### src/rtl/execute_pkg.sv
// Shared widths and record types for the execute issue stage slice.
package execute_pkg;

   localparam int DATA_W = 16;
   localparam int CTRL_W = 6;
   localparam int NREGS  = 8;
   localparam int RIDX_W = $clog2(NREGS);

   typedef logic [RIDX_W-1:0] ridx_t;

   typedef struct packed {
      logic [CTRL_W-1:0] ctrl;
      ridx_t             dr;
      ridx_t             sr1;
      ridx_t             sr2;
      logic [DATA_W-1:0] imm;
      logic              wb;
   } issue_instr_t;

   typedef struct packed {
      logic  valid;
      ridx_t dr;
      logic  wb;
   } ex_tag_t;

   function automatic logic readsReg(input ridx_t sr1, input ridx_t sr2, input ridx_t r);
      return (sr1 == r) || (sr2 == r);
   endfunction

endpackage

### src/rtl/execute_issue_stage_if.sv
// Decoded-instruction handshake from the decoder into the issue stage.
interface execute_issue_if;
   import execute_pkg::*;

   logic              instr_valid;
   logic              instr_ready;
   logic [CTRL_W-1:0] instr_ctrl;
   ridx_t             instr_dr;
   ridx_t             instr_sr1;
   ridx_t             instr_sr2;
   logic [DATA_W-1:0] instr_imm;
   logic              instr_wb;

   modport master (
      output instr_valid, instr_ctrl, instr_dr, instr_sr1, instr_sr2, instr_imm, instr_wb,
      input  instr_ready
   );

   modport slave (
      input  instr_valid, instr_ctrl, instr_dr, instr_sr1, instr_sr2, instr_imm, instr_wb,
      output instr_ready
   );

endinterface

### src/rtl/issue_regfile.sv
// Architectural register file: two combinational read ports that see the
// value being written this cycle, one write port, async clear.
module issue_regfile
   import execute_pkg::*;
(
   input  logic                   clock,
   input  logic                   reset,
   input  ridx_t [1:0]            rdAddr,
   output logic  [1:0][DATA_W-1:0] rdData,
   input  logic                   wrEn,
   input  ridx_t                  wrAddr,
   input  logic  [DATA_W-1:0]     wrData
);

   logic [DATA_W-1:0] regs [NREGS];

   always_ff @(posedge clock or negedge reset) begin
      if (!reset) begin
         for (int i = 0; i < NREGS; i++) begin
            regs[i] <= '0;
         end
      end else if (wrEn) begin
         regs[wrAddr] <= wrData;
      end
   end

   genvar gi;
   generate
      for (gi = 0; gi < 2; gi++) begin : gRead
         // Bypass lets an instruction issued alongside a writeback see the new value.
         assign rdData[gi] = (wrEn && (wrAddr == rdAddr[gi])) ? wrData : regs[rdAddr[gi]];
      end
   endgenerate

endmodule

### src/rtl/execute_issue_stage.sv
// Issue stage in front of Execute: reads operands, tracks the EX/WB tags,
// writes results back and stalls one cycle on a RAW hazard against EX.
module execute_issue_stage
   import execute_pkg::*;
(
   input  logic                clock,
   input  logic                reset,
   execute_issue_if.slave      instr,
   output logic [DATA_W-1:0]   src1,
   output logic [DATA_W-1:0]   src2,
   output logic [DATA_W-1:0]   imm,
   output logic [CTRL_W-1:0]   control_in,
   output logic                enable_ex,
   input  logic [DATA_W-1:0]   aluout,
   output logic                wb_valid
);

   issue_instr_t             cur;
   ex_tag_t                  exTagReg;
   ex_tag_t                  exTagNext;
   ex_tag_t                  wbTagReg;
   logic                     hazard;
   logic                     accept;
   ridx_t [1:0]              rdAddr;
   logic  [1:0][DATA_W-1:0]  rdData;

   assign cur = '{ctrl: instr.instr_ctrl, dr: instr.instr_dr, sr1: instr.instr_sr1,
                  sr2: instr.instr_sr2, imm: instr.instr_imm, wb: instr.instr_wb};

   // Only the producer in EX can conflict; one cycle later it sits in WB and the bypass covers it.
   assign hazard            = exTagReg.valid && exTagReg.wb && readsReg(cur.sr1, cur.sr2, exTagReg.dr);
   assign instr.instr_ready = !hazard;
   assign accept            = instr.instr_valid && !hazard;

   assign enable_ex = exTagReg.valid;
   assign wb_valid  = wbTagReg.valid && wbTagReg.wb;
   assign rdAddr    = {cur.sr2, cur.sr1};

   always_comb begin
      exTagNext       = '0;
      exTagNext.valid = accept;
      exTagNext.dr    = cur.dr;
      exTagNext.wb    = cur.wb;
   end

   always_ff @(posedge clock or negedge reset) begin
      if (!reset) begin
         exTagReg   <= '0;
         wbTagReg   <= '0;
         src1       <= '0;
         src2       <= '0;
         imm        <= '0;
         control_in <= '0;
      end else begin
         exTagReg <= exTagNext;
         wbTagReg <= exTagReg;
         if (accept) begin
            src1       <= rdData[0];
            src2       <= rdData[1];
            imm        <= cur.imm;
            control_in <= cur.ctrl;
         end
      end
   end

   issue_regfile uRegfile (
      .clock  (clock),
      .reset  (reset),
      .rdAddr (rdAddr),
      .rdData (rdData),
      .wrEn   (wb_valid),
      .wrAddr (wbTagReg.dr),
      .wrData (aluout)
   );

endmodule

### src/flat_wrapper.sv
// flat-port wrapper written by rule: the top's interface ports become plain ports
module execute_issue_stage_flat import execute_pkg::*;
  (clock, reset, src1, src2, imm, control_in, enable_ex, aluout, wb_valid, instr_instr_valid, instr_instr_ctrl, instr_instr_dr, instr_instr_sr1, instr_instr_sr2, instr_instr_imm, instr_instr_wb, instr_instr_ready);
  execute_issue_if instr_i ();
  input  logic clock;
  input  logic reset;
  output logic [DATA_W-1:0] src1;
  output logic [DATA_W-1:0] src2;
  output logic [DATA_W-1:0] imm;
  output logic [CTRL_W-1:0] control_in;
  output logic enable_ex;
  input  logic [DATA_W-1:0] aluout;
  output logic wb_valid;
  input wire logic [$bits(instr_i.instr_valid)-1:0] instr_instr_valid;
  input wire logic [$bits(instr_i.instr_ctrl)-1:0] instr_instr_ctrl;
  input wire logic [$bits(instr_i.instr_dr)-1:0] instr_instr_dr;
  input wire logic [$bits(instr_i.instr_sr1)-1:0] instr_instr_sr1;
  input wire logic [$bits(instr_i.instr_sr2)-1:0] instr_instr_sr2;
  input wire logic [$bits(instr_i.instr_imm)-1:0] instr_instr_imm;
  input wire logic [$bits(instr_i.instr_wb)-1:0] instr_instr_wb;
  output wire logic [$bits(instr_i.instr_ready)-1:0] instr_instr_ready;
  assign instr_i.instr_valid = instr_instr_valid;
  assign instr_i.instr_ctrl = instr_instr_ctrl;
  assign instr_i.instr_dr = instr_instr_dr;
  assign instr_i.instr_sr1 = instr_instr_sr1;
  assign instr_i.instr_sr2 = instr_instr_sr2;
  assign instr_i.instr_imm = instr_instr_imm;
  assign instr_i.instr_wb = instr_instr_wb;
  assign instr_instr_ready = instr_i.instr_ready;
  execute_issue_stage u_core (.clock(clock), .reset(reset), .instr(instr_i), .src1(src1), .src2(src2), .imm(imm), .control_in(control_in), .enable_ex(enable_ex), .aluout(aluout), .wb_valid(wb_valid));
endmodule
### config.mk
export PLATFORM = ihp-sg13g2
export DESIGN_NAME = execute_issue_stage_flat
export DESIGN_NICKNAME = d
export VERILOG_FILES = /design/src/rtl/execute_pkg.sv /design/src/rtl/execute_issue_stage_if.sv /design/src/rtl/issue_regfile.sv /design/src/rtl/execute_issue_stage.sv /design/src/flat_wrapper.sv
export SDC_FILE = /design/constraint.sdc
export NUM_CORES = 1
export LEC_CHECK = 0
export BUFFER_PORTS_ARGS = -buffer_cell sg13g2_buf_2
export CAP_MARGIN = 20
export CORE_AREA = 22 22 203 206
export DETAILED_ROUTE_END_ITERATION = 8
export DIE_AREA = 0 0 225 228
export PLACE_DENSITY = 0.85
export SETUP_SLACK_MARGIN = 0.15
export SLEW_MARGIN = 40
export SYNTH_ARGS = -nofsm -noshare
export SYNTH_HDL_FRONTEND = slang
export SYNTH_SLANG_ARGS = --single-unit
export TNS_END_PERCENT = 30
### constraint.sdc
create_clock -name clock -period 1.2 [get_ports clock]
set_input_delay 0.12 -clock clock [delete_from_list [all_inputs] [get_ports clock]]
set_output_delay 0.12 -clock clock [all_outputs]
set_load 0.01 [all_outputs]
* Word level (Yosys, flattened, before mapping)
Cells that the tools add are included.
Word-level totals: bits in registers 192, bits of input ports 51, output and inout port bits 57, word-level logic and storage cells 49
Operators by class: order comparisons 4, equal/unequal tests 4, mux-type cells 11, bitwise operators 3, reductions and logical operators 9
Operator list (number):
- 128-bit bitwise mux | 1
- 16-bit 2-to-1 mux | 7
- 16-bit binary-select mux with 3-bit select | 2
- 16-bit demux with 3-bit select | 1
- 3-bit equality test | 4
- 4-bit greater-or-equal comparator, second input constant | 3
- 3-bit NOT with 4-bit output | 3
- 1-bit logical AND | 7
- 4-bit by 1-bit less-than comparator with 1-bit output, second input constant | 1
- 1-bit logical NOT | 1
- 1-bit logical OR | 1

* Longest topological paths before layout
Gate-level depths: netlist of run 1.
depth in word-level cells 6, gate-level depth with buffers 7, gate-level depth less buffers 5

* By module
A second synthesis of run 1 with hierarchy kept.
Second synthesis, totals: cells, all modules 601, area, all modules 17821.0 µm²
Modules (own cells, without submodules):
- issue_regfile | instances 1, cells each 463, area each 13265.1 µm², sequential area each 6270.6 µm²
- execute_issue_stage | instances 1, cells each 138, area each 4556.0 µm², sequential area each 3135.3 µm²

* Least setup slack after synthesis of run 1
Ideal clock, no wire load.
path kind input-to-reg, start in instr_instr_sr2[2], end reg u_core.src2[10], library setup time 0.122 ns, arrival time 0.920 ns, required time 1.078 ns, setup slack 0.158 ns, stages on the path 6, buffers on the path 2, cells stage by stage buf_8 buf_4 mux4_1 mux2_1 mux2_1 mux2_1
Between the ends: word-level cells in the longest chain between the ends 5
Ends and longest elaborated chain:
- from (decl) | RTL line flat_wrapper.sv:18 | input wire logic [$bits(instr_i.instr_sr2)-1:0] instr_instr_sr2;
- 3-bit NOT with 4-bit output (not written as such) or 3-bit equality test (tied branches) | RTL line issue_regfile.sv:31, execute_pkg.sv:27
- 16-bit binary-select mux with 3-bit select or 1-bit logical OR (tied branches) | RTL line issue_regfile.sv:31, execute_pkg.sv:27
- 16-bit 2-to-1 mux (not written as such) or 1-bit logical AND (tied branches) | RTL line issue_regfile.sv:31, execute_issue_stage.sv:31
- 16-bit 2-to-1 mux (not written as such) or 1-bit logical NOT (tied branches) | RTL line issue_regfile.sv:31, execute_issue_stage.sv:33
- 16-bit 2-to-1 mux or 1-bit logical AND (tied branches) | RTL line issue_regfile.sv:31, execute_issue_stage.sv:33
- to (signal assigned) | RTL line execute_issue_stage.sv:59 | src2 <= rdData[1];
- to (decl) | RTL line execute_issue_stage.sv:10 | output logic [DATA_W-1:0] src2,
Parallel ways exist; a longest one is shown, timed or not. The select of a mux whose other input is x is not followed. A chain may end at the register's enable or synchronous reset.

* Final worst setup path of run 1
start reg u_core.exTagReg[3] (netlist bit), end reg u_core.imm[1]
Between the ends: word-level cells in the longest chain between the ends 5
Ends and longest elaborated chain:
- from (decl) | RTL line execute_issue_stage.sv:19 | ex_tag_t exTagReg;
- from (signal assigned) | RTL line execute_issue_stage.sv:55 | exTagReg <= exTagNext;
- 3-bit equality test | RTL line execute_pkg.sv:27 | return (sr1 == r) || (sr2 == r);
- 1-bit logical OR (*) | RTL line execute_pkg.sv:27
- 1-bit logical AND (*) | RTL line execute_issue_stage.sv:31 | assign hazard = exTagReg.valid && exTagReg.wb && readsReg(cur.sr1, cur.sr2, exTagReg.dr);
- 1-bit logical NOT (*) | RTL line execute_issue_stage.sv:33 | assign accept = instr.instr_valid && !hazard;
- 1-bit logical AND (*) | RTL line execute_issue_stage.sv:33
- to (signal assigned) | RTL line execute_issue_stage.sv:60 | imm <= cur.imm;
- to (decl) | RTL line execute_issue_stage.sv:11 | output logic [DATA_W-1:0] imm,
Mark *: on every way between the ends. The rest lies on a longest branch, timed or not.

==> metrics.md, run 1 <==
| Metric | Value |
|---|---|
| CORE AREA | `32700 sq um` |
| Pins over their fanout limit | `1` |
| Die height | `228 microns` |
| Antenna-violating nets left | `0` |
| Antenna cells | `0` |
| Fmax | `800 MHz` |
| Fin nets | `924` |
| WL/cell | `about 42 microns` |
| Metal2 WL | `21300 microns` |
| H-tree depth | `5` |
| WL Metal4 | `920 microns` |
| Max_slew headroom | `0.898` |
| Max incr delay on CP | `about 200 ps` |
| Placed Area | `a little under 20000 sq um` |
| Initial DRT Pass Iterations | `4` |
| Critical path, cell by cell | `xor2_1 -> nor4_2 -> buf_1 -> nor3_2 -> buf_8 -> buf_16 -> buf_2 -> mux2_1` |
| Critical path launch point type | `flip-flop` |
| Cells after synthesis | `601` |
| Failing checks | `fanout limit, setup timing` |
| Via count | `around 6300` |
| Clock Latency Late Sink | `370 ps` |
| Final Critical Period | `1250 ps` |
| Largest net degree at the start of global routing | `17` |
| Fin. Hold Viols | `0` |
| Mapped Avg Cell Area | `between 20 and 30 sq um` |
| Synth unique cells | `21` |
| TritonCTS clock tree | `done` |
| Vias per cell | `7.18` |
| # setup viols final | `37` |
| Num CTS Buffers | `49` |
| Clock transition at the registers of the reported paths | `about 30 ps` |
| Synthesized area | `about 18000 sq um` |
| CTS Root Buffer Type | `buf_8` |
| Commonest non-fill, non-tap cell in the layout | `mux2_1` |
| Yosys reg bits | `192` |
| Final worst slack | `-49.6 ps` |
| Congestion Overflow GR | `0` |
| Detailed placer's ending HPWL | `26000 microns` |
| Die area | `51300 sq um` |
| Critical Path RT | `1450 ps` |
| Max_cap viols | `0` |
| Die W | `225 microns` |
| Gr usage total | `0.0928` |
| Clk sinks | `about 190` |
| Final instance area | `22300 sq um` |
| PD cells | `929 nW/um^2` |
| Slew Viols, Final | `0` |
| Worst EP arrival | `around 1500 ps` |
| Num rows | `48` |
| Final period utilization | `1.04` |
| Least-Margin Pin Slew | `257 ps` |
| TAP cells | `0` |
| Pleak | `around 910 nW` |
| Vias in the first global route | `approximately 6700` |
| Fill cell count | `1229` |
| Post-route non-filler standard cell count | `871` |
| Crit path capture type | `flip-flop` |
| Final WL | `approximately 36000 microns` |
| PortBufs | `107` |
| YS warnings | `1` |
| Initial Util | `0.544` |
| Commonest cells after routing, fill and taps aside | `mux2_1, dfrbpq_1, buf_2` |
| Area added between synthesis and finish | `25.5%` |
| Io pins | `108` |
| Deepest clock path buffer count | `3` |
| Status | `complete, but fails checks` |
| Sequential area share after synthesis | `0.528` |
| Crit path max fanout | `7` |
| Detailed-route DRC error count | `0` |
| Worst ir drop on vdd | `0.0110 V` |
| Worst path slowest cell | `dfrbpq_2` |
| Gpl congestion | `0.511` |
| Share of post-route cells with drive strength above 1 | `0.318` |
| DRT iter0 DRCs | `289` |
| Critical path type | `reg -> reg` |
| Initial antenna violation count | `0` |
| Metal3 wire len | `14200 microns` |
| Unrepaired setup endpoints after global routing | `yes` |
| Pwr Total | `between 20 and 25 mW` |
| Placed cells | `779` |
| First-pass GRT wire length | `53800 microns` |
| Mapped Nets | `approximately 650` |
| HP Class | `in -> async` |
| Skew final | `6.39 ps` |
-- registers in the layout (all words and copies together), names as in the netlist --
register / flops
u_core.src2: 16
u_core.wbTagReg: 5
u_core.control_in: 6
u_core.uRegfile.regs: 128
u_core.enable_ex: 1
u_core.imm: 16
u_core.exTagReg: 4
u_core.src1: 16
-- what timing repair did --
| action | in CTS | in global routing |
|---|---|---|
| resized for setup | 62 | 18 |
| hold buffers | 31 | 0 |
| pin swaps | 10 | 13 |
| hold endpoints to repair | 40 | 0 |
| setup endpoints to repair | 166 | 150 |
| setup buffers | 9 | 3 |
-- per-stage QoR --
stage / setup slack (ps) / utilization / hold slack [ps] / setup TNS, ps
final: -49.6 / 0.682 / 30.6 / -930
after global routing: -148 / 0.682 / 6.41 / -5990
after CTS: 3.41 / 0.675 / 18.0 / 0
after detailed placement: -182 / 0.595 / 202 / -1380
after global placement: 7.71 / 0.595 / 200 / 0
after floorplan: 158 / - / 152 / 0
-- kinds of logic after synthesis --
| kind of cell | count (synthesis) | synth area share |
|---|---|---|
| mux | 310 | 0.388 |
| flops | 192 | 0.528 |
| simple gates | 20 | 0.0123 |
| xor+xnor | 12 | 0.00978 |
| buf+inv | 67 | 0.0621 |
-- area by class of cell --
cell class	instances	area [sq um]	share of cell area
clock buffer	49	1500	0.0673
inverter	2	16.3	0.000731
multi-input combinational	342	7360	0.329
sequential	192	9420	0.422
timing repair buffer	286	4040	0.181
-- Yosys cell counts --
cell type / count / area share
buf_1: 18 / 0.0073
nor4_1: 1 / 0.00061
nand2_1: 2 / 0.00082
buf_2: 14 / 0.0071
buf_4: 8 / 0.0065
buf_8: 19 / 0.025
nor4_2: 2 / 0.0024
nand2_2: 2 / 0.0012
nand4_1: 2 / 0.0012
nor3_1: 3 / 0.0015
nor2_1: 4 / 0.0016
xor2_1: 6 / 0.0049
nor3_2: 2 / 0.0018
xnor2_1: 6 / 0.0049
inv_2: 1 / 0.00041
mux4_1: 64 / 0.14
mux2_1: 246 / 0.25
inv_1: 1 / 0.00031
buf_16: 6 / 0.015
dfrbpq_1: 192 / 0.53
nand2b_1: 2 / 0.0010
-- power breakdown --
group | switching, mW | internal (mW)
Sequential | 0.800 | 10.7
Clock | 1.97 | 3.96
Combinational | 1.16 | 2.19
-- critical path, delay by kind of cell, from the launching register on --
family / cells / cell delay [ps]
and+or+nand+nor: 2 / 230
muxes: 1 / 160
DFF: 1 / 200
xor gates and xnor gates: 1 / 150
buffers and inverters: 4 / 390
-- final timing paths --
check,from,to,slack (ps),cells after the start
worst max-delay path,u_core.exTagReg[3],u_core.imm[1],-50,8
worst min-delay path,reset,u_core.uRegfile.regs[62],30,1
worst max register to register,u_core.exTagReg[3],u_core.imm[1],-50,8
worst min register to register,u_core.exTagReg[0],u_core.wbTagReg[0],220,0
max in group asynchronous,reset,u_core.uRegfile.regs[69],630,3
min in group clock,aluout[8],u_core.src1[8],40,3
-- per-layer routing --
metal   up-vias  GRT usage  share of wire
Metal1     3030          -              -
Metal2     3087      0.253           0.58
Metal3      141      0.129           0.39
Metal4        0    0.00418          0.025
Metal5        -          0              0
Note: power is estimated with default switching activity, not from simulation.
==> run 2: changes to the inputs <==
==> constraint.sdc (replaced) <==
create_clock -name clock -period 1.4 [get_ports clock]
set_input_delay 0.14 -clock clock [delete_from_list [all_inputs] [get_ports clock]]
set_output_delay 0.14 -clock clock [all_outputs]
set_load 0.01 [all_outputs]
==> metrics.md, run 2 (synthesis results as in run 1) <==
| Metric | Value |
|---|---|
| Status | `complete, but fails checks` |
| Failing checks | `fanout limit` |
| Clk sinks | `192 (unchanged)` |
| Fin Setup TNS | `0 ps (+930 ps)` |
| Final worst slack | `127 ps (+177 ps)` |
| Num CTS Buffers | `49 (unchanged)` |
| Clock transition at the registers of the reported paths | `30 ps (about the same)` |
| Crit path capture type | `flip-flop` |
| Detailed-route DRC error count | `0 (unchanged)` |
| First-pass GRT wire length | `52300 microns (-2.9%)` |
| Die height | `228 microns (unchanged)` |
| WL/cell | `40.3 microns (-3.4%)` |
| Reg-to-Reg Start | `u_core.wbTagReg[3]` |
| Vias per cell | `7.26 (+1.1%)` |
| Final Critical Period | `1270 ps (+22.9 ps)` |
| Worst EP arrival | `1530 ps (+30 ps)` |
| Max incr delay on CP | `300 ps (+100 ps)` |
| Unrepaired setup endpoints after global routing | `yes` |
| Commonest non-fill, non-tap cell in the layout | `mux2_1` |
| Largest Register | `u_core.uRegfile.regs` |
| Initial antenna violation count | `0 (unchanged)` |
| Detailed placer's ending HPWL | `25200 microns (-3.1%)` |
| Largest register FFs | `128 (unchanged)` |
| TAP cells | `0 (unchanged)` |
| Deepest clock path buffer count | `3 (unchanged)` |
| Final WL | `34400 microns (-5.2%)` |
| Pins over their fanout limit | `1 (unchanged)` |
| Io pins | `108 (unchanged)` |
| Pleak | `936 nW (+3.1%)` |
| Pre-CTS WS | `-64.4 ps (+118 ps)` |
| Initial Util | `0.544 (unchanged)` |
| H-tree depth | `5 (unchanged)` |
| Crit path max fanout | `8 (+1)` |
| # setup viols final | `0 (-100%)` |
| DRT iter0 DRCs | `380 (+31%)` |
| FF-to-FF End | `u_core.src1[13]` |
| Via count | `6209 (-0.78%)` |
| Gr usage total | `0.0892 (-0.00359)` |
| Skew final | `5.12 ps (-1.27 ps)` |
| Crit-path leading delay family | `flip-flops` |
| Max_cap viols | `0 (unchanged)` |
| Critical path type | `reg -> reg` |
| Share of post-route cells with drive strength above 1 | `0.262 (-0.0560)` |
| Flop-to-flop setup slack | `130 ps (+180 ps)` |
| Die area | `51300 sq um (unchanged)` |
| Area added between synthesis and finish | `17.8%` |
| CORE AREA | `32700 sq um (unchanged)` |
| HP Class | `in -> async` |
| Num rows | `48 (unchanged)` |
| Least-Margin Pin Slew | `264 ps (+6.72 ps)` |
| Fin. Hold Viols | `0 (unchanged)` |
| Clock Latency Late Sink | `370 ps (about the same)` |
| Final core utilization | `0.641 (-0.0414)` |
| Gpl congestion | `0.508 (-0.63%)` |
| Initial DRT Pass Iterations | `4 (unchanged)` |
| Fin nets | `908 (-1.7%)` |
| Fmax | `786 MHz (-1.8%)` |
| Slew Viols, Final | `0 (unchanged)` |
| Reg2reg path depth | `6 (-2)` |
| Worst ir drop on vdd | `0.00769 V (-30%)` |
| WP buf/inv | `2 (-2)` |
| Die W | `225 microns (unchanged)` |
| CTS Root Buffer Type | `buf_8` |
| Critical path, cell by cell | `xnor2_1 -> nand4_1 -> buf_4 -> buf_2 -> mux2_1 -> mux2_1` |
| Max_slew headroom | `0.895 (-0.00268)` |
| Congestion Overflow GR | `0 (unchanged)` |
| Final period utilization | `0.909 (-0.132)` |
| Critical path launch point type | `flip-flop` |
| Commonest cells after routing, fill and taps aside | `mux2_1, dfrbpq_1, buf_2` |
| Worst path slowest cell | `dfrbpq_1` |
| Hold WS | `50.6 ps (+20.0 ps)` |
| Vias in the first global route | `6660 (-0.40%)` |
| TritonCTS clock tree | `done` |
| Antenna cells | `0 (unchanged)` |
| Critical Path RT | `1650 ps (+200 ps)` |
| PD cells | `838 nW/um^2 (-9.9%)` |
| Most Frequent Cell on Critical Path | `mux2_1` |
| Largest net degree at the start of global routing | `17 (unchanged)` |
| PortBufs | `107 (unchanged)` |
| Antenna-violating nets left | `0 (unchanged)` |
run 2: how the worst max path moves through the flow:
stage,endpoint,cells after the start,from,slack [ps]
floorplan,u_core.src2[10],6,instr_instr_sr2[2],340
global placement,u_core.src2[8],5,u_core.wbTagReg[3],-40
detailed placement,u_core.src2[8],5,u_core.wbTagReg[1],-60
CTS,u_core.uRegfile.regs[68],6,u_core.wbTagReg[0],50
global route,u_core.uRegfile.regs[24],4,u_core.wbTagReg[3],60
finish,u_core.src1[13],6,u_core.wbTagReg[3],130
run 2: per-layer routing:
| metal | up-vias | GRT usage | wire length (microns) |
|---|---|---|---|
| Metal5 | - | 0 | 0 |
| Metal4 | 0 | 0.00148 | 1110 |
| Metal3 | 147 | 0.123 | 13600 |
| Metal2 | 3063 | 0.248 | 19700 |
| Metal1 | 2999 | - | - |
run 2: timing repair:
item / in CTS / in global routing
gates resized for setup: 1 / 3
setup endpoints to repair: 61 / 109
gates cloned: 0 / 0
pin swaps: 1 / 2
hold buffers: 32 / 0
hold endpoints to repair: 45 / 0
setup buffers: 2 / 4
run 2: layout make-up:
| cell class | instances | area [sq um] |
|---|---|---|
| fill | 1375 | 11800 |
| sequential | 192 | 9410 |
| multi-input combinational | 342 | 7300 |
| timing repair buffer | 270 | 2760 |
| clock buffer | 49 | 1500 |
| inverter | 2 | 12.7 |
run 2: power breakdown:
part	total [mW]	switching [mW]	internal, mW
logic	2.69	0.939	1.75
clock network	5.07	1.68	3.39
registers	9.82	0.664	9.16
run 2: stage by stage:
| step | power, mW | instance area (sq um) | std cells |
|---|---|---|---|
| global route | 18.1 | 21000 | 855 |
| global placement | 12.3 | 18900 | 768 |
| CTS | 17.6 | 20900 | 851 |
| floorplan | 11.5 | 17800 | 601 |
| detailed placement | 12.5 | 18900 | 768 |
| finish | 17.6 | 21000 | 855 |
==> run 3: changes to the inputs <==
--- a/config.mk
+++ b/config.mk
@@ -8,6 +8,7 @@
 export BUFFER_PORTS_ARGS = -buffer_cell sg13g2_buf_2
 export CAP_MARGIN = 20
 export CORE_AREA = 22 22 203 206
+export CTS_BUF_LIST = sg13g2_buf_8
 export DETAILED_ROUTE_END_ITERATION = 8
 export DIE_AREA = 0 0 225 228
 export PLACE_DENSITY = 0.85
==> metrics.md, run 3 (synthesis results as in run 1) <==
| Metric | Value |
|---|---|
| Metal3 wire len | `13600 microns (+0.19%)` |
| Commonest non-fill, non-tap cell in the layout | `mux2_1` |
| PortBufs | `107 (unchanged)` |
| Antenna-violating nets left | `0 (unchanged)` |
| TritonCTS clock tree | `done` |
| Fin Setup TNS | `0 ps (unchanged)` |
| Die area | `51300 sq um (unchanged)` |
| Reg-to-Reg Start | `u_core.wbTagReg[2]` |
| Initial Util | `0.544 (unchanged)` |
| Vias per cell | `7.36 (+1.4%)` |
| Initial DRT Pass Iterations | `4 (unchanged)` |
| PD cells | `816 nW/um^2 (-2.5%)` |
| Largest net degree at the start of global routing | `17 (unchanged)` |
| First-pass GRT wire length | `51000 microns (-2.3%)` |
| Crit path max fanout | `7 (-1)` |
| FF-to-FF End | `u_core.uRegfile.regs[89]` |
| WL/cell | `40.6 microns (+0.70%)` |
| Reg2reg path depth | `4 (-2)` |
| Gpl congestion | `0.508 (unchanged)` |
| Largest Register | `u_core.uRegfile.regs` |
| Multi-input combinational cell area | `7300 sq um (unchanged)` |
| H-tree depth | `5 (unchanged)` |
| CTS Root Buffer Type | `buf_8` |
| Fin nets | `886 (-2.4%)` |
| Worst ir drop on vdd | `0.00752 V (-2.2%)` |
| Crit-path leading delay family | `simple AND/OR/NAND/NOR gates` |
| Clk sinks | `192 (unchanged)` |
| Critical Path RT | `1580 ps (-70 ps)` |
| Max_cap viols | `0 (unchanged)` |
| Io pins | `108 (unchanged)` |
| Commonest cells after routing, fill and taps aside | `mux2_1, dfrbpq_1, buf_2` |
| HP Class | `in -> reg` |
| Least-Margin Pin Slew | `269 ps (+5.27 ps)` |
| WP buf/inv | `1 (-1)` |
| Worst EP arrival | `1440 ps (-90 ps)` |
| Detailed-route DRC error count | `0 (unchanged)` |
| Placed Area | `18900 sq um (unchanged)` |
| Num CTS Buffers | `49 (unchanged)` |
| Share of post-route cells with drive strength above 1 | `0.269 (+0.00692)` |
| Final core utilization | `0.619 (-0.0216)` |
| Num rows | `48 (unchanged)` |
| Congestion Overflow GR | `0 (unchanged)` |
| # setup viols final | `0 (unchanged)` |
| Skew final | `7.64 ps (+2.52 ps)` |
| Die height | `228 microns (unchanged)` |
| Pleak | `957 nW (+2.2%)` |
| Die W | `225 microns (unchanged)` |
| Slew Viols, Final | `0 (unchanged)` |
| Vias in the first global route | `6562 (-1.5%)` |
| Unrepaired setup endpoints after global routing | `yes` |
| Fill cell count | `1441 (+4.8%)` |
| Flop-to-flop setup slack | `140 ps (about the same)` |
| Final worst slack | `142 ps (+14.1 ps)` |
| Area added between synthesis and finish | `13.9%` |
| Crit path capture type | `flip-flop` |
| Failing checks | `fanout limit` |
| Gr usage total | `0.0870 (-0.00227)` |
| Clock Latency Late Sink | `300 ps (-70 ps)` |
| Critical path, cell by cell | `nand2b_1 -> nor3_1 -> buf_1 -> mux2_1` |
| Launch point of the worst hold path | `instr_instr_imm[3]` |
| Sequential share of power | `0.593 (+0.034)` |
| Fin. Hold Viols | `0 (unchanged)` |
| Pre-CTS WS | `-64.4 ps (unchanged)` |
| Seq. cell area | `9410 sq um (unchanged)` |
| DRT iter0 DRCs | `382 (+0.53%)` |
| Max_slew headroom | `0.893 (-0.00210)` |
| Final WL | `33800 microns (-1.9%)` |
| Top Layer Used | `Metal4` |
| CORE AREA | `32700 sq um (unchanged)` |
| Via count | `6135 (-1.2%)` |
| Status | `complete, but fails checks` |
| Min-Delay Endpoint | `u_core.imm[3]` |
| Largest register FFs | `128 (unchanged)` |
| Hold path depth | `2` |
| Deepest clock path buffer count | `3 (unchanged)` |
| Sw frac | `0.189 (+0.00185)` |
| Final period utilization | `0.899 (-0.0101)` |
| Detailed placer's ending HPWL | `25200 microns (unchanged)` |
| Critical path launch point type | `flip-flop` |
| Antenna cells | `0 (unchanged)` |
| Final instance area | `20300 sq um (-3.4%)` |
| Metal2 WL | `19400 microns (-1.9%)` |
| WL Metal4 | `802 microns (-28%)` |
| Final Critical Period | `1260 ps (-14.1 ps)` |
| Fmax | `795 MHz (+1.1%)` |
| Clock transition at the registers of the reported paths | `30 ps (about the same)` |
| Combinational share of power | `0.160 (+0.007)` |
| Initial antenna violation count | `0 (unchanged)` |
| Pins over their fanout limit | `1 (unchanged)` |
| Worst path slowest cell | `dfrbpq_1` |
| Net Sw Power | `3.12 mW (-4.9%)` |
| Clk pwr share | `0.247 (-0.041)` |
| TAP cells | `0 (unchanged)` |
| Max incr delay on CP | `290 ps (about the same)` |
| Internal power | `13.4 mW (-6.0%)` |
| Critical path type | `reg -> reg` |
run 3: cell types whose count changed in the layout (fill, tap and decap cells not counted):
cell,delta
buf_16,-16
buf_8,+16
dlygate4sd3_1,-22
run 3: metal layers:
layer   vias up  global-route usage
Metal1     2948                   -
Metal2     3060               0.238
Metal3      127               0.124
Metal4        0                   0
Metal5        -                   0
run 3: layout make-up:
class                   instances  share of cell area
flip-flops and latches        192               0.464
multi-input cells             342               0.360
repair buffers                248               0.118
clock buffers                  49              0.0570
inverters                       2            0.000626
run 3: how the worst max path moves through the flow:
stage / end / startpoint / slack, ps / cells after the start
after floorplan: u_core.src2[10] / instr_instr_sr2[2] / 340 / 6
after global placement: u_core.src2[8] / u_core.wbTagReg[3] / -40 / 5
after detailed placement: u_core.src2[8] / u_core.wbTagReg[1] / -60 / 5
after CTS: u_core.uRegfile.regs[40] / u_core.wbTagReg[0] / 50 / 6
after global routing: u_core.uRegfile.regs[90] / u_core.wbTagReg[2] / 80 / 4
final: u_core.uRegfile.regs[89] / u_core.wbTagReg[2] / 140 / 4
run 3: per-stage QoR:
step / total power [mW] / instances / hold slack [ps]
CTS: 16.6 / 825 / 3.88
global route: 17.1 / 833 / -0.883
floorplan: 11.5 / 601 / 172
global placement: 12.3 / 768 / 198
finish: 16.6 / 833 / 31.1
detailed placement: 12.5 / 768 / 206
run 3: power groups by stage:
| stage | Clock (mW) | Sequential [mW] | Combinational, mW |
|---|---|---|---|
| global placement | 0 | 9.78 | 2.54 |
| finish | 4.09 | 9.82 | 2.64 |
| detailed placement | 0 | 9.86 | 2.61 |
| global route | 4.35 | 9.93 | 2.83 |
| floorplan | 0 | 9.70 | 1.81 |
| CTS | 4.11 | 9.82 | 2.64 |
run 3: timing repair:
action | 4_1_cts | 5_1_grt
setup buffers | 2 | 4
endpoints found under the setup margin | 56 | 110
gates cloned | 0 | 0
hold buffers | 6 | 4
pin swaps | 1 | 2
resized for setup | 0 | 4
hold endpoints to repair | 6 | 4
